### src/rtl/tama_pkg.sv
// Shared types and constants for the tamagotchi status pipeline.
// Action codes, life states, need indices and action deltas.
package tama_pkg;

    localparam int CNT_W   = 16;
    localparam int N_NEEDS = 6;

    localparam int N_HUNGER  = 0;
    localparam int N_HAPPY   = 1;
    localparam int N_HEALTH  = 2;
    localparam int N_HYGIENE = 3;
    localparam int N_ENERGY  = 4;
    localparam int N_SOCIAL  = 5;

    localparam logic [2:0] ACT_FEED     = 3'd0;
    localparam logic [2:0] ACT_PLAY     = 3'd1;
    localparam logic [2:0] ACT_CLEAN    = 3'd2;
    localparam logic [2:0] ACT_MEDICINE = 3'd3;
    localparam logic [2:0] ACT_SLEEP    = 3'd4;
    localparam logic [2:0] ACT_WAKE     = 3'd5;

    localparam logic [4:0] LEVEL_MAX = 5'd31;

    localparam logic signed [6:0] D_FEED_HUNGER  = 7'sd8;
    localparam logic signed [6:0] D_FEED_HYGIENE = 7'sd2;
    localparam logic signed [6:0] D_PLAY_HAPPY   = 7'sd6;
    localparam logic signed [6:0] D_PLAY_SOCIAL  = 7'sd4;
    localparam logic signed [6:0] D_PLAY_ENERGY  = 7'sd3;
    localparam logic signed [6:0] D_CLEAN        = 7'sd10;
    localparam logic signed [6:0] D_MED_HEALTH   = 7'sd8;
    localparam logic signed [6:0] D_MED_HAPPY    = 7'sd2;

    typedef enum logic [1:0] {
        ST_AWAKE  = 2'd0,
        ST_ASLEEP = 2'd1,
        ST_DEAD   = 2'd2
    } life_e;

endpackage

### src/rtl/need_counter.sv
// One need: tick-driven rate counter plus a saturating 0..31 level.
// The action/coupling delta and the own decay are merged in one update.
module need_counter
    import tama_pkg::*;
(
    input  logic                    clk,
    input  logic                    reset,
    input  logic                    i_tick,
    input  logic                    i_freeze,
    input  logic [CNT_W-1:0]        i_rate,
    input  logic signed [6:0]       i_delta,
    output logic [4:0]              o_level,
    output logic [4:0]              o_level_nxt
);

    logic [CNT_W-1:0]  r_cnt;
    logic [4:0]        r_level;
    logic              w_adv;
    logic              w_wrap;
    logic signed [6:0] w_sum;

    assign w_adv  = i_tick && !i_freeze;
    assign w_wrap = w_adv && (r_cnt == i_rate - CNT_W'(1));
    assign w_sum  = signed'({2'b00, r_level}) + i_delta
                  + signed'({6'b000000, w_wrap});

    always_comb begin
        o_level_nxt = r_level;
        if (w_sum[6])
            o_level_nxt = 5'd0;
        else if (w_sum > 7'sd31)
            o_level_nxt = LEVEL_MAX;
        else
            o_level_nxt = w_sum[4:0];
    end

    always_ff @(posedge clk or posedge reset) begin
        if (reset) begin
            r_cnt   <= '0;
            r_level <= '0;
        end else begin
            r_level <= o_level_nxt;
            if (w_adv)
                r_cnt <= w_wrap ? '0 : r_cnt + CNT_W'(1);
        end
    end

    assign o_level = r_level;

endmodule

### src/rtl/needs_engine.sv
// Need levels, game-tick prescaler, action handshake and life-state FSM.
// Level registers live in six need_counter instances.
module needs_engine
    import tama_pkg::*;
#(
    parameter int TICK_DIV    = 50_000_000,
    parameter int HUNGER_RATE = 4,
    parameter int HAPPY_RATE  = 6,
    parameter int HEALTH_RATE = 16,
    parameter int HYGIENE_RATE = 8,
    parameter int ENERGY_RATE = 5,
    parameter int SOCIAL_RATE = 10,
    parameter int SICK_THRESH = 24
)(
    input  logic       clk,
    input  logic       reset,
    input  logic       action_valid,
    input  logic [2:0] action_code,
    output logic       action_ready,
    output logic       action_err,
    output logic [4:0] hunger,
    output logic [4:0] happiness,
    output logic [4:0] health,
    output logic [4:0] hygiene,
    output logic [4:0] energy,
    output logic [4:0] social,
    output logic       asleep,
    output logic       alive,
    output logic       tick
);

    localparam logic [CNT_W-1:0] RATES [N_NEEDS] = '{
        CNT_W'(HUNGER_RATE), CNT_W'(HAPPY_RATE),
        CNT_W'(HEALTH_RATE), CNT_W'(HYGIENE_RATE),
        CNT_W'(ENERGY_RATE), CNT_W'(SOCIAL_RATE)
    };

    life_e             r_state;
    logic [31:0]       r_pre;
    logic              r_tick;
    logic              r_err;

    logic              w_accept;
    logic              w_err;
    logic              w_sleep;
    logic              w_wake;
    logic              w_sick;
    logic              w_die;
    logic              w_asleep;
    logic [N_NEEDS-1:0] w_freeze;
    logic signed [6:0] w_delta   [N_NEEDS];
    logic [4:0]        w_lvl     [N_NEEDS];
    logic [4:0]        w_lvl_nxt [N_NEEDS];

    assign w_asleep = (r_state == ST_ASLEEP);
    assign action_ready = (r_state != ST_DEAD);
    assign w_accept = action_valid && action_ready;

    // Sick check uses the levels before this cycle's update.
    assign w_sick = r_tick &&
                    ((w_lvl[N_HUNGER]  >= 5'(SICK_THRESH)) ||
                     (w_lvl[N_HYGIENE] >= 5'(SICK_THRESH)));

    assign w_die = (r_state != ST_DEAD) &&
                   ((w_lvl[N_HUNGER] == LEVEL_MAX) ||
                    (w_lvl[N_HEALTH] == LEVEL_MAX));

    always_comb begin
        for (int i = 0; i < N_NEEDS; i++)
            w_delta[i] = '0;
        w_err   = 1'b0;
        w_sleep = 1'b0;
        w_wake  = 1'b0;
        if (w_accept) begin
            if (action_code > ACT_WAKE) begin
                w_err = 1'b1;
            end else if (w_asleep) begin
                if (action_code == ACT_WAKE)
                    w_wake = 1'b1;
                else
                    w_err = 1'b1;
            end else begin
                unique case (action_code)
                    ACT_FEED: begin
                        w_delta[N_HUNGER]  = -D_FEED_HUNGER;
                        w_delta[N_HYGIENE] = D_FEED_HYGIENE;
                    end
                    ACT_PLAY: begin
                        w_delta[N_HAPPY]  = -D_PLAY_HAPPY;
                        w_delta[N_SOCIAL] = -D_PLAY_SOCIAL;
                        w_delta[N_ENERGY] = D_PLAY_ENERGY;
                    end
                    ACT_CLEAN:    w_delta[N_HYGIENE] = -D_CLEAN;
                    ACT_MEDICINE: begin
                        w_delta[N_HEALTH] = -D_MED_HEALTH;
                        w_delta[N_HAPPY]  = D_MED_HAPPY;
                    end
                    ACT_SLEEP: w_sleep = 1'b1;
                    default: ;
                endcase
            end
        end
        if (w_sick)
            w_delta[N_HEALTH] = w_delta[N_HEALTH] + 7'sd1;
        if (w_asleep && r_tick)
            w_delta[N_ENERGY] = w_delta[N_ENERGY] - 7'sd1;
    end

    always_comb begin
        w_freeze = '0;
        if (w_asleep) begin
            w_freeze[N_HAPPY]   = 1'b1;
            w_freeze[N_HYGIENE] = 1'b1;
            w_freeze[N_ENERGY]  = 1'b1;
            w_freeze[N_SOCIAL]  = 1'b1;
        end
    end

    for (genvar g = 0; g < N_NEEDS; g++) begin : g_need
        need_counter u_need (
            .clk         (clk),
            .reset       (reset),
            .i_tick      (r_tick),
            .i_freeze    (w_freeze[g]),
            .i_rate      (RATES[g]),
            .i_delta     (w_delta[g]),
            .o_level     (w_lvl[g]),
            .o_level_nxt (w_lvl_nxt[g])
        );
    end

    always_ff @(posedge clk or posedge reset) begin
        if (reset) begin
            r_state <= ST_AWAKE;
            r_pre   <= '0;
            r_tick  <= 1'b0;
            r_err   <= 1'b0;
        end else begin
            r_err <= w_err;
            if (r_state == ST_DEAD || w_die) begin
                r_tick <= 1'b0;
            end else if (r_pre == 32'(TICK_DIV - 1)) begin
                r_pre  <= '0;
                r_tick <= 1'b1;
            end else begin
                r_pre  <= r_pre + 32'd1;
                r_tick <= 1'b0;
            end
            // Death outranks wake, auto-wake and sleep.
            if (w_die)
                r_state <= ST_DEAD;
            else if (w_asleep && (w_wake || w_lvl_nxt[N_ENERGY] == 5'd0))
                r_state <= ST_AWAKE;
            else if (r_state == ST_AWAKE && w_sleep)
                r_state <= ST_ASLEEP;
        end
    end

    assign action_err = r_err;
    assign tick       = r_tick;
    assign asleep     = w_asleep;
    assign alive      = (r_state != ST_DEAD);

    assign hunger    = w_lvl[N_HUNGER];
    assign happiness = w_lvl[N_HAPPY];
    assign health    = w_lvl[N_HEALTH];
    assign hygiene   = w_lvl[N_HYGIENE];
    assign energy    = w_lvl[N_ENERGY];
    assign social    = w_lvl[N_SOCIAL];

endmodule

### config.mk
export PLATFORM = asap7
export DESIGN_NAME = needs_engine
export DESIGN_NICKNAME = d
export VERILOG_FILES = /design/src/rtl/tama_pkg.sv /design/src/rtl/need_counter.sv /design/src/rtl/needs_engine.sv
export SDC_FILE = /design/constraint.sdc
export NUM_CORES = 1
export LEC_CHECK = 0
export BUFFER_PORTS_ARGS = -buffer_cell BUFx2_ASAP7_75t_R
export CAP_MARGIN = 15
export CORE_AREA = 1 1 17.6 17.8
export CORNER = BC
export DETAILED_ROUTE_END_ITERATION = 6
export DIE_AREA = 0 0 18.6 18.8
export PLACE_DENSITY = 0.66
export SETUP_SLACK_MARGIN = 30.0
export SYNTH_ARGS = -nofsm -noshare
export SYNTH_HDL_FRONTEND = slang
export SYNTH_SLANG_ARGS = --single-unit
### constraint.sdc
# times in ps, capacitances in fF
create_clock -name clk -period 551 [get_ports clk]
set_clock_uncertainty 20 [all_clocks]
set_input_delay 55.1 -clock clk [delete_from_list [all_inputs] [get_ports clk]]
set_output_delay 55.1 -clock clk [all_outputs]
set_load 10 [all_outputs]
# Word-level counts from Yosys, hierarchy flattened
# Cells that the tools add are included.
dict set report op_classes {
  n_lt_le_gt_ge 9
  n_mux 48
  n_eq_ne 17
  n_reduce_logical 28
  add_sub_neg 21
}
# operator count
set op_table {}
lappend op_table {{2-to-1 mux 42 bit} 3}
lappend op_table {{adder 16 x 1 -> 16 bit (second input constant)} 6}
lappend op_table {{2-to-1 mux 16 bit} 6}
lappend op_table {{2-to-1 mux 5 bit} 12}
lappend op_table {{equality test 16 x 3 -> 1 bit (second input constant)} 3}
lappend op_table {{adder 6 x 7 -> 7 bit} 6}
lappend op_table {{adder 7 x 2 -> 7 bit} 6}
lappend op_table {{greater-than comparator 7 x 6 -> 1 bit (second input constant)} 6}
lappend op_table {{adder 32 x 1 -> 32 bit (second input constant)} 1}
lappend op_table {{equality test 16 x 4 -> 1 bit (second input constant)} 2}
lappend op_table {{equality test 32 x 26 -> 1 bit (second input constant)} 1}
lappend op_table {{2-to-1 mux 32 bit} 1}
lappend op_table {{2-to-1 mux 7 bit} 4}
lappend op_table {{case mux 7 bit (2 select lines)} 2}
lappend op_table {{equality test 16 x 2 -> 1 bit (second input constant)} 1}
lappend op_table {{logical AND 1 bit} 16}
lappend op_table {{2-to-1 mux 1 bit} 15}
lappend op_table {{equality test 5 bit (second input constant)} 2}
lappend op_table {{greater-or-equal comparator 5 bit (second input constant)} 2}
lappend op_table {{2-to-1 mux 9 bit} 1}
lappend op_table {{adder 7 x 2 -> 7 bit (second input constant)} 1}
lappend op_table {{subtractor 7 x 2 -> 7 bit (second input constant)} 1}
lappend op_table {{equality test 3 x 2 -> 1 bit (second input constant)} 2}
lappend op_table {{equality test 3 bit (second input constant)} 2}
lappend op_table {{13 further kinds} 21}
dict set report word_totals {
  out_inout_bits 35
  register_bits 162
}

# Longest topological paths before layout
# Gate-level depths: netlist (run 1).
dict set report depth {
  depth_word 17
  mapped_depth 16
}

# Cells and area by module
# A second synthesis (run 1) with hierarchy kept.
dict set report hier_totals {
  cells_unflattened 1374
  area_unflattened_um2 197.020
}
# module cells_per_inst seq_area_each_um2 area_each_um2 instances
set by_module_without_submodules {}
lappend by_module_without_submodules {need_counter 197 7.961 27.964 6}
lappend by_module_without_submodules {needs_engine 192 13.647 29.233 1}

# Least setup slack after synthesis (run 1)
# Ideal clock, no wire load.
dict set report synth_timing {
  path_kind {register -> register}
  from {register r_tick (netlist: tick)}
  to {register r_state[0]}
  setup_slack_ps 164.4
  required_ps 525.6
  setup_time_ps 5.4
  t_arrival_ps 361.2
  period_less_slack_ps 386.6
  stages_incl_launch_ff 15
  cell_sequence {DFFASRHQNx1 -> INVx1 -> AND3x1 -> AO21x1 -> INVx1 -> FAx1 -> FAx1 -> BUFx2 -> INVx1 -> OR5x1 -> AO21x1 -> OA21x2 -> OA21x2 -> OR4x1 -> AO21x1}
}
dict set report synth_between {
  elab_chain_len 12
}
# element line_no
set synth_lines {}
lappend synth_lines {{start, declared} needs_engine.sv:40} ;# logic r_tick;
lappend synth_lines {{start signal, assigned} needs_engine.sv:136} ;# r_tick <= 1'b0;
lappend synth_lines {{start signal, assigned} needs_engine.sv:141} ;# r_tick <= 1'b0;
lappend synth_lines {{start signal, assigned} needs_engine.sv:144} ;# r_tick <= 1'b1;
lappend synth_lines {{logical AND 1 bit} needs_engine.sv:105} ;# if (w_asleep && r_tick)
lappend synth_lines {{2-to-1 mux 7 bit} needs_engine.sv:105}
lappend synth_lines {{adder 6 x 7 -> 7 bit} need_counter.sv:24} ;# assign w_sum = signed'({2'b00, r_level}) + i_delta
lappend synth_lines {{adder 7 x 2 -> 7 bit *} need_counter.sv:25} ;# + signed'({6'b000000, w_wrap});
lappend synth_lines {{greater-than comparator 7 x 6 -> 1 bit} need_counter.sv:31} ;# else if (w_sum > 7'sd31)
lappend synth_lines {{2-to-1 mux 5 bit} need_counter.sv:31}
lappend synth_lines {{2-to-1 mux 5 bit *} need_counter.sv:29} ;# if (w_sum[6])
lappend synth_lines {{via g_need[4].u_need.o_level_nxt[4]} need_counter.sv:13} ;# output logic [4:0] o_level_nxt
lappend synth_lines {{zero test 5 bit *} needs_engine.sv:152} ;# else if (w_asleep && (w_wake || w_lvl_nxt[N_ENERGY] == 5'd0))
lappend synth_lines {{logical OR 1 bit *} needs_engine.sv:152}
lappend synth_lines {{logical AND 1 bit *} needs_engine.sv:152}
lappend synth_lines {{2-to-1 mux 2 bit} needs_engine.sv:152}
lappend synth_lines {{2-to-1 mux 2 bit} needs_engine.sv:150} ;# if (w_die)
lappend synth_lines {{end signal, assigned} needs_engine.sv:151} ;# r_state <= ST_DEAD;
lappend synth_lines {{end signal, assigned} needs_engine.sv:153} ;# r_state <= ST_AWAKE;
lappend synth_lines {{end signal, assigned} needs_engine.sv:155} ;# r_state <= ST_ASLEEP;
lappend synth_lines {{end, declared} needs_engine.sv:38} ;# life_e r_state;
# Mark *: on every way through the listed nets, which the timed path passes. The rest lies on a longest branch.
# A chain may end at the register's enable or synchronous reset.

# Worst setup path after layout (run 1)
dict set report layout_timing {
  from {register r_state[0]}
  to {register r_state[0]}
}
dict set report layout_between {
  elab_chain_len 16
}
# element line_no
set layout_lines {}
lappend layout_lines {{start signal, assigned} needs_engine.sv:134} ;# r_state <= ST_AWAKE;
lappend layout_lines {{start signal, assigned} needs_engine.sv:151}
lappend layout_lines {{start signal, assigned} needs_engine.sv:153}
lappend layout_lines {{equality test 2 x 1 -> 1 bit} needs_engine.sv:55} ;# assign w_asleep = (r_state == ST_ASLEEP);
lappend layout_lines {{2-to-1 mux 42 bit} needs_engine.sv:77} ;# end else if (w_asleep) begin
lappend layout_lines {{2-to-1 mux 42 bit} needs_engine.sv:75} ;# if (action_code > ACT_WAKE) begin
lappend layout_lines {{2-to-1 mux 42 bit} needs_engine.sv:74} ;# if (w_accept) begin
lappend layout_lines {{subtractor 7 x 2 -> 7 bit} needs_engine.sv:106} ;# w_delta[N_ENERGY] = w_delta[N_ENERGY] - 7'sd1;
lappend layout_lines {{2-to-1 mux 7 bit} needs_engine.sv:105}
lappend layout_lines {{adder 6 x 7 -> 7 bit} need_counter.sv:24}
lappend layout_lines {{adder 7 x 2 -> 7 bit *} need_counter.sv:25}
lappend layout_lines {{greater-than comparator 7 x 6 -> 1 bit} need_counter.sv:31}
lappend layout_lines {{2-to-1 mux 5 bit} need_counter.sv:31}
lappend layout_lines {{2-to-1 mux 5 bit *} need_counter.sv:29}
lappend layout_lines {{via g_need[4].u_need.o_level_nxt[4]} need_counter.sv:13}
lappend layout_lines {{zero test 5 bit *} needs_engine.sv:152}
lappend layout_lines {{logical OR 1 bit *} needs_engine.sv:152}
lappend layout_lines {{logical AND 1 bit *} needs_engine.sv:152}
lappend layout_lines {{2-to-1 mux 2 bit} needs_engine.sv:152}
lappend layout_lines {{2-to-1 mux 2 bit} needs_engine.sv:150}
# Marks and branches as above.

==> flow_summary.toml, run 1 <==
[layout]
nNetsFinal = 976
antenna_cells = 0
instances_no_fill = 1098
drive_gt1_share_pct = 26.0
final_area_um2 = 141
fin_util_pct = 51.7
nFillCells = 1368
syn2layout_area_growth_pct = 15.4

[min_path]
hp-class = "in2async"

[timing]
setup_viol = 0
setup_slack_ps = 130
min_period_ps = 421
hold_viol = 0
tightest_slew_ps = 189
slew_headroom_pct = 41.0
slew_viol_final = 0
timing.setup.tns_ps = 0
rsz0062_at_grt = "no"
fin_crit_sh_pct = 76.5
fin_hold_ws_ps = 1.60
max_clock_freq_ghz = 2.37

[worst_setup_path]
worstPathArrival_ps = 460
crit_path_max_fanout = 12
reg2reg_to = "r_state[0]$_DFFE_PP0P_"
crit_path_start_kind = "register"
r2r-start = "r_state[0]$_DFFE_PP0P_"
critPathKind = "reg2reg"
endpoint = "r_state[0]$_DFFE_PP0P_"
worstPathRequired_ps = 590
end_kind = "register"
reg2reg_depth = 13
worstSetupStartpoint = "r_state[0]$_DFFE_PP0P_"
reg2reg_slack_ps = 130

[synthesis]
synth_top_area_share_pct = 50.4
seq_area_frac_synth_pct = 50.4
yosysMostFrequentCell = "DFFASRHQNx1"
yosysWarnings = 1
syn_avg_cell_area_um2 = 0.163
synth_top_cells_by_count = "162 x DFFASRHQNx1, 72 x XOR2x2, 69 x INVx1"
netlist_instances = 749
netlist_area_um2 = 122
synth_area_leaders = "DFFASRHQNx1 50%, XOR2x2 9.5%, OAI21x1 4.2%"
yosys_register_bits = 162
synth_flop_cell = "DFFASRHQNx1"
yosys.cell_types.count = 32
async_flop_share_pct = 100
synth_top_area_cell = "DFFASRHQNx1"

[power_and_ir_drop]
power_density_nw_per_um2 = 4890
worst_ir_drop_vdd_mv = 3.03
leakage_nw = 70.3
total_power_uw = 687

[placement]
dp.final_hpwl_um = 1440
io_buffers = 40
place_area_um2 = 135
dp_worst_setup_slack_ps = 134
gp_congestion = 0.554
dpl.cell_count = 1062

[routing]
routed_wl_um = 1970
highest-signal-layer = "M5"
antenna_left = 0
drc = 0
wl_m2_um = 801
wl_m3_um = 993
drt_iter0_markers = 252
post_drt_wl_per_cell_um = 1.79
vias_per_cell = 6.84
dr.pass1.iters = 4
vias = 7514
wl_m4_um = 112

[floorplan]
rows = 61
ioPinCount = 41
die_w_um = 18.6
die_y_um = 18.8
start_util_pct = 44.8
core_um2 = 272
die_area_um2 = 350

[clocking]
root_buffer = "BUFx4"
clock_path_buffers = 2
clk_pin_slew_worst_paths_ps = 14
cts_sinks = 162
cts_setup_buffers = 0
cts_buffers = 17
cts_tree = "done"
cts_max_level = 4
clk_latency_ps = 63

[global_routing]
grt_pass1_wl_um = 3250
globalRouteOverflowTotal = 0
grt_usage_pct = 7.08
grt_pass1_vias = 6798
grt_max_degree = 88

[flow_run]
maxCapViolations = 0

[outcome]
status = "finished clean"
[worst max-delay path: stages, from the launching register on]
cell	delay (ps)
DFFASRHQNx1	69
INVx1	23
AND3x1	31
AO21x1	27
INVx1	14
FAx1	35
FAx1	58
INVx1	19
OR5x1	35
AO21x1	15
OA21x2	12
OA21x2	13
OR4x1	26
AO21x1	17
[placed cells by master (no fill, tap or decap), drive strengths merged]
cell,instances
DFFASRHQN,162
TIEHI,162
INV,80
XOR2,72
BUF,66
OR3,59
OAI21,44
AND2,34
AND3,32
AO21,31
AND4,31
NOR2,31
NAND2,24
OR2,21
XNOR2,20
OR4,19
OA21,19
OR5,18
AOI21,12
AND5,7
FA,7
OA211,5
AO221,5
NAND3,4
AO32,2
AO22,2
AOI211,2
CKINVDC,2
AO211,1
NOR3,1
AO31,1
[registers in the layout, summed over array words and instances, names as in the netlist]
register / cells
action_err: 1
g_need.u_need.o_level: 30
g_need.u_need.r_cnt: 96
r_pre: 32
r_state: 2
tick: 1
[metal layers]
layer	track usage, %	up-vias
M1	-	2847
M2	16.9	4334
M3	14.1	276
M4	1.89	57
M5	2.06	0
M6	0	0
M7	0	-
[how the worst min path moves through the flow]
stage	end	slack [ps]	cells past startpoint
2_1_floorplan	g_need[1].u_need.o_level[4]$_DFF_PP0_	21	1
3_3_place_gp	g_need[1].u_need.o_level[4]$_DFF_PP0_	23	1
3_5_place_dp	g_need[1].u_need.o_level[4]$_DFF_PP0_	24	1
4_1_cts	action_err$_DFF_PP0_	4	3
5_1_grt	r_pre[21]$_DFFE_PP0N_	0.4	4
6_report	r_pre[22]$_DFFE_PP0N_	2	4
[area by class of cell]
type / count / area, um^2 / share of cell area (%)
clock buffers: 19 / 3.62 / 2.57
clock inverters: 13 / 1.66 / 1.18
inverters: 69 / 3.05 / 2.17
multi-input cells: 504 / 56.4 / 40.1
flip-flops and latches: 162 / 61.4 / 43.7
well taps: 122 / 3.56 / 2.53
tie cells: 162 / 7.09 / 5.04
repair buffers: 47 / 3.78 / 2.69
[what timing repair did]
action                                 CTS  global route
hold buffers                             1             2
endpoints found under the hold margin    1            15
gates resized for setup                  0             0
[power breakdown]
| part | internal (mW) | total (mW) | switching [mW] |
|---|---|---|---|
| combinational | 0.00671 | 0.0358 | 0.0290 |
| sequential | 0.263 | 0.265 | 0.00207 |
| clock | 0.198 | 0.387 | 0.189 |
| total | 0.467 | 0.687 | 0.220 |
[cell families after synthesis]
| group | share of synthesized area (%) |
|---|---|
| adder cells (fa/ha/maj) | 1.17 |
| flip-flops | 50.4 |
| buffers and inverters | 3.28 |
| XOR/XNOR | 12.1 |
| other | 0.0359 |
| AO/OA/AOI/OAI | 11.3 |
| AND/OR/NAND/NOR | 21.7 |
No activity file was read; power rests on OpenSTA's default activity.
==> inputs of run 2 (changes only) <==
- ABC_AREA: unset -> 1
- CORE_AREA: 1 1 17.6 17.8 -> 1 1 18.3 18.5
- DIE_AREA: 0 0 18.6 18.8 -> 0 0 19.3 19.5
- clock period: 551 -> 403 ps (I/O delays scaled with it)
==> flow_summary.toml, run 2 <==
[worst_setup_path]
crit_path_start_kind = "register"
end_kind = "register"
worstPathArrival_ps = 396
worstPathRequired_ps = 440
crit_path_max_fanout = 7
critPathKind = "reg2reg"

[synthesis]
netlist_area_um2 = 132
netlist_instances = 909
synth_flop_cell = "DFFASRHQNx1"
syn_avg_cell_area_um2 = 0.145
synth_area_leaders = "DFFASRHQNx1 46%, XOR2x2 11%, INVx1 6.0%"
seq_area_frac_synth_pct = 46.5
synth_top_cells_by_count = "182 x INVx1, 162 x DFFASRHQNx1, 92 x XOR2x2"
synth_top_area_cell = "DFFASRHQNx1"
async_flop_share_pct = 100
synth_top_area_share_pct = 46.5
yosys_register_bits = 162
yosysMostFrequentCell = "INVx1"
yosysWarnings = 1
yosys.cell_types.count = 37

[layout]
top_register = "g_need.u_need.r_cnt"
final_area_um2 = 151
drive_gt1_share_pct = 24.1
syn2layout_area_growth_pct = 14.3
antenna_cells = 0
fin_util_pct = 50.8
largest_reg_flops = 96
final_cell_mix = "181 x INVx1, 162 x DFFASRHQNx1, 162 x TIEHIx1, 92 x XOR2x2, 86 x NOR2x1"
nNetsFinal = 1148
nFillCells = 1571
final_common_cell = "INVx1"

[timing]
max_clock_freq_ghz = 2.79
tightest_slew_ps = 168
setup_viol = 0
slew_headroom_pct = 47.5
fin_hold_ws_ps = 6.50
min_period_ps = 359
fin_crit_sh_pct = 89.0
rsz0062_at_grt = "no"
slew_viol_final = 0
timing.setup.tns_ps = 0
setup_slack_ps = 44.1
hold_viol = 0

[routing]
vias = 8077
drt_iter0_markers = 197
antenna_left = 0
post_drt_wl_per_cell_um = 1.61
dr.pass1.iters = 4
vias_per_cell = 6.33
routed_wl_um = 2060
drc = 0

[clocking]
root_buffer = "BUFx4"
cts_max_level = 4
cts_buffers = 17
clock_path_buffers = 2
ctsResizeCount = 0
cts_tree = "done"
cts_sinks = 162
clk_pin_slew_worst_paths_ps = 13
clk_latency_ps = 64

[floorplan]
rows = 64
die_area_um2 = 376
core_um2 = 298
ioPinCount = 41
die_y_um = 19.5
start_util_pct = 44.4
die_w_um = 19.3

[flow_run]
maxCapViolations = 0

[global_routing]
grt_pass1_wl_um = 3440
globalRouteOverflowTotal = 0
grt_max_degree = 73
grt_pass1_vias = 7522
grt_usage_pct = 6.93

[placement]
gp_congestion = 0.548
io_buffers = 40
dp.final_hpwl_um = 1550
place_area_um2 = 146
dp_worst_setup_slack_ps = 40.7

[power_and_ir_drop]
leakage_nw = 74.6
worst_ir_drop_vdd_mv = 4.19
power_density_nw_per_um2 = 10100

[outcome]
status = "finished clean"

[min_path]
hp-class = "in2async"
## run 2: changes by cell type after synthesis, moves of 11 or more
cell and change:
INVx1 +113, OR3x1 -57, NOR2x1 +55, NAND2x1 +35, OAI21x1 -24, AND3x1 +22
XOR2x2 +20, OR2x2 -19, AND2x2 +14, XNOR2x2 -13, NOR3x1 +11, OR5x1 -11
## run 2: report_power, final
group	switching, mW	internal (mW)	total [mW]
Clock	0.246	0.274	0.520
Combinational	0.353	0.156	0.509
Sequential	0.0456	0.447	0.493
## run 2: metal layers
metal | global-route usage (%) | vias to the layer above | wire length, um
M4 | 2.05 | 44 | 144
M3 | 13.5 | 322 | 1010
M1 | - | 3151 | -
M7 | 0 | - | 0
M6 | 0 | 0 | 0
M2 | 16.6 | 4560 | 858
M5 | 1.99 | 0 | 48
## run 2: worst max-delay path, cell delays in order (launching register included)
cell and delay, ps:
DFFASRHQNx1 62, OAI21x1 34, NOR3x2 28, NOR2x1 19
FAx1 34, FAx1 28, BUFx3 21, AND5x1 44
INVx1 18, OAI21x1 9, AOI21x1 10, OAI21x1 13
NOR2x2 8
## run 2: logic make-up (layout without fill, tap and decap cells)
group | count (synthesis) | in the layout | share of synthesized area, %
xor gates and xnor gates | 100 | 100 | 12.1
other | 1 | 162 | 0.0331
buffers and inverters | 194 | 271 | 6.72
adders and majority gates | 7 | 7 | 1.08
and+or+nand+nor | 344 | 344 | 25.5
DFF | 162 | 162 | 46.5
AOI/OAI and AO/OA | 101 | 101 | 8.04
## run 2: worst paths after layout
kind	from	endpoint	slack (ps)	cells past startpoint
setup / recovery	r_state[1]$_DFFE_PP0P_	r_state[0]$_DFFE_PP0P_	44	12
hold / removal	reset	g_need[2].u_need.o_level[3]$_DFF_PP0_	7	3
setup reg to reg	r_state[1]$_DFFE_PP0P_	r_state[0]$_DFFE_PP0P_	44	12
hold reg to reg	g_need[3].u_need.r_cnt[15]$_DFFE_PP0P_	g_need[3].u_need.r_cnt[15]$_DFFE_PP0P_	21	1
max in group asynchronous	reset	g_need[5].u_need.o_level[1]$_DFF_PP0_	254	4
min in group clk	action_code[1]	g_need[2].u_need.o_level[3]$_DFF_PP0_	8	4
## run 2: per-stage QoR
stage	total power [mW]	instances
floorplan	0.921	1070
global placement	1.01	1236
detailed placement	1.01	1236
CTS	1.53	1273
global route	1.57	1275
finish	1.52	1275
## run 2: timing repair
| item | 4_1_cts | 5_1_grt |
|---|---|---|
| setup buffers | 0 | 2 |
| endpoints found under the setup margin | 0 | 1 |
| hold buffers | 6 | 0 |
| hold endpoints to repair | 65 | 0 |
## run 2: area by class of cell
| cell class | instances | area [um^2] | share of cell area [%] |
|---|---|---|---|
| inverter | 187 | 8.31 | 5.50 |
| clock buffer | 20 | 3.75 | 2.48 |
| sequential | 162 | 61.4 | 40.6 |
| tap | 128 | 3.73 | 2.47 |
| clock inverter | 11 | 0.977 | 0.646 |
| timing repair buffer | 53 | 4.02 | 2.66 |
| tie | 162 | 7.09 | 4.69 |
| multi-input combinational | 552 | 61.8 | 40.9 |
==> inputs of run 3 (changes only) <==
- ABC_AREA: 1 -> 0
- CAP_MARGIN: 15 -> 25
- CORE_AREA: 1 1 18.3 18.5 -> 1 1 17.6 17.8
- DIE_AREA: 0 0 19.3 19.5 -> 0 0 18.6 18.8
==> flow_summary.toml, run 3 (same netlist as run 1, synthesis figures left out) <==
[routing]
drt_iter0_markers = 181
wl_m2_um = 795
post_drt_wl_per_cell_um = 1.76
routed_wl_um = 1960
vias = 7481
dr.pass1.iters = 4
drc = 0
antenna_left = 0
vias_per_cell = 6.73
wl_m4_um = 122
wl_m3_um = 994

[timing]
hold_viol = 0
timing.setup.tns_ps = 0
fin_crit_sh_pct = 89.7
slew_viol_final = 0
tightest_slew_ps = 73.1
max_clock_freq_ghz = 2.77
min_period_ps = 362
slew_headroom_pct = 77.1
setup_viol = 0
rsz0062_at_grt = "no"

[power_and_ir_drop]
p_seq_share_pct = 37.7
combPwrFrac_pct = 5.4
p_sw_uw = 298
pwr-share-clk_pct = 56.9
worst_ir_drop_vdd_mv = 3.00
switching_share_pct = 31.2
p_int_uw = 658
leakage_nw = 71.9
power_density_nw_per_um2 = 6730

[global_routing]
grt_usage_pct = 7.09
grt_pass1_vias = 6902
globalRouteOverflowTotal = 0
grt_pass1_wl_um = 3260
grt_max_degree = 41

[worst_setup_path]
cpPeakStageDelay_ps = 56
worstPathArrival_ps = 401
crit_path_max_fanout = 6
path_cells = "INVx1 > AO21x1 > INVx1 > AND4x1 > NAND2x1 > FAx1 > FAx1 > INVx1 > OR5x1 > AO21x1 > OA21x2 > OA21x2 > OR4x1 > AO21x1"
cp_top_family = "simple AND/OR/NAND/NOR gates"
worstPathRequired_ps = 443
crit_buf_inv = 3
end_kind = "register"
crit_slowest_cell = "DFFASRHQNx1"
critPathKind = "reg2reg"
crit_path_start_kind = "register"

[layout]
nNetsFinal = 991
final_cell_mix = "162 x DFFASRHQNx1, 162 x TIEHIx1, 72 x XOR2x2, 67 x INVx1, 58 x OR3x1"
multi_input_area_um2 = 56.4
nFillCells = 1409
syn2layout_area_growth_pct = 16.7
largest_reg_flops = 96
top_register = "g_need.u_need.r_cnt"
drive_gt1_share_pct = 27.2
regArea_um2 = 61.4
antenna_cells = 0
fin_util_pct = 52.3

[clocking]
clock_path_buffers = 2
cts_max_level = 4
cts_tree = "done"
cts_setup_buffers = 0
clk_pin_slew_worst_paths_ps = 13
root_buffer = "BUFx4"
cts_buffers = 17
cts_sinks = 162
clk_latency_ps = 64

[floorplan]
start_util_pct = 44.8
rows = 61
core_um2 = 272
ioPinCount = 41
die_area_um2 = 350
die_y_um = 18.8
die_w_um = 18.6

[placement]
io_buffers = 40
dp.final_hpwl_um = 1480
gp_congestion = 0.538

[flow_run]
maxCapViolations = 0

[min_path]
hp-class = "in2reg"

[outcome]
status = "finished clean"
-- run 3: changes by cell type in the layout (fill, tap and decap cells not counted), moves of 19 or more --
cell,change
XOR2x2,-20
OR3x1,+57
OR2x2,+19
AND3x1,-22
NOR2x1,-55
INVx1,-114
OAI21x1,+24
NAND2x1,-35
-- run 3: layer usage --
layer / GRT usage [%] / vias up / part of all wire [%]
M1: - / 2876 / -
M7: 0 / - / 0
M3: 14.4 / 238 / 51
M4: 2.00 / 46 / 6.2
M2: 16.6 / 4321 / 41
M5: 1.79 / 0 / 2.2
M6: 0 / 0 / 0
-- run 3: worst paths after layout --
kind / depth (start not counted) / end / slack [ps] / startpoint
worst max-delay path: 14 / r_state[0]$_DFFE_PP0P_ / 41 / r_state[0]$_DFFE_PP0P_
worst min-delay path: 4 / action_err$_DFF_PP0_ / 4 / action_code[2]
worst max register to register: 14 / r_state[0]$_DFFE_PP0P_ / 41 / r_state[0]$_DFFE_PP0P_
worst min register to register: 1 / g_need[1].u_need.o_level[4]$_DFF_PP0_ / 24 / g_need[1].u_need.o_level[4]$_DFF_PP0_
max in group asynchronous: 7 / g_need[2].u_need.r_cnt[9]$_DFFE_PP0P_ / 264 / reset
min in group asynchronous: 5 / g_need[4].u_need.r_cnt[13]$_DFFE_PP0P_ / 4 / reset
-- run 3: timing repair --
item	in CTS	in global routing
hold buffers	8	1
resized for setup	0	0
hold endpoints to repair	37	1
setup endpoints to repair	0	1
-- run 3: final cells by class --
class,instances,area share [%]
clock buffers,20,2.74
clock inverters,11,1.25
inverters,69,2.15
multi-input cells,504,39.7
flip-flops and latches,162,43.2
well taps,122,2.50
tie cells,162,4.98
repair buffers,62,3.52
-- run 3: power groups by stage --
stage               clock (mW)  combinational (mW)  sequential, mW
finish                   0.544              0.0514           0.361
global route             0.569              0.0548           0.361
CTS                      0.551              0.0512           0.361
detailed placement           0              0.0495           0.370
global placement             0              0.0481           0.370
floorplan                    0              0.0390           0.372
-- run 3: tightest hold or removal path: stages --
cell and delay (ps):
BUFx2 15, AO32x1 18, AND2x2 13, BUFx2 12
-- run 3: per-stage QoR --
step	power [mW]	setup slack [ps]	instances	cell area [um^2]	hold WS (ps)
global placement	0.418	46.4	1071	136	23.8
detailed placement	0.420	43.9	1072	136	24.4
CTS	0.963	41.3	1111	142	0.500
floorplan	0.411	32.4	910	129	21.1
global route	0.985	30.2	1112	142	1.30
finish	0.957	41.4	1112	142	3.90
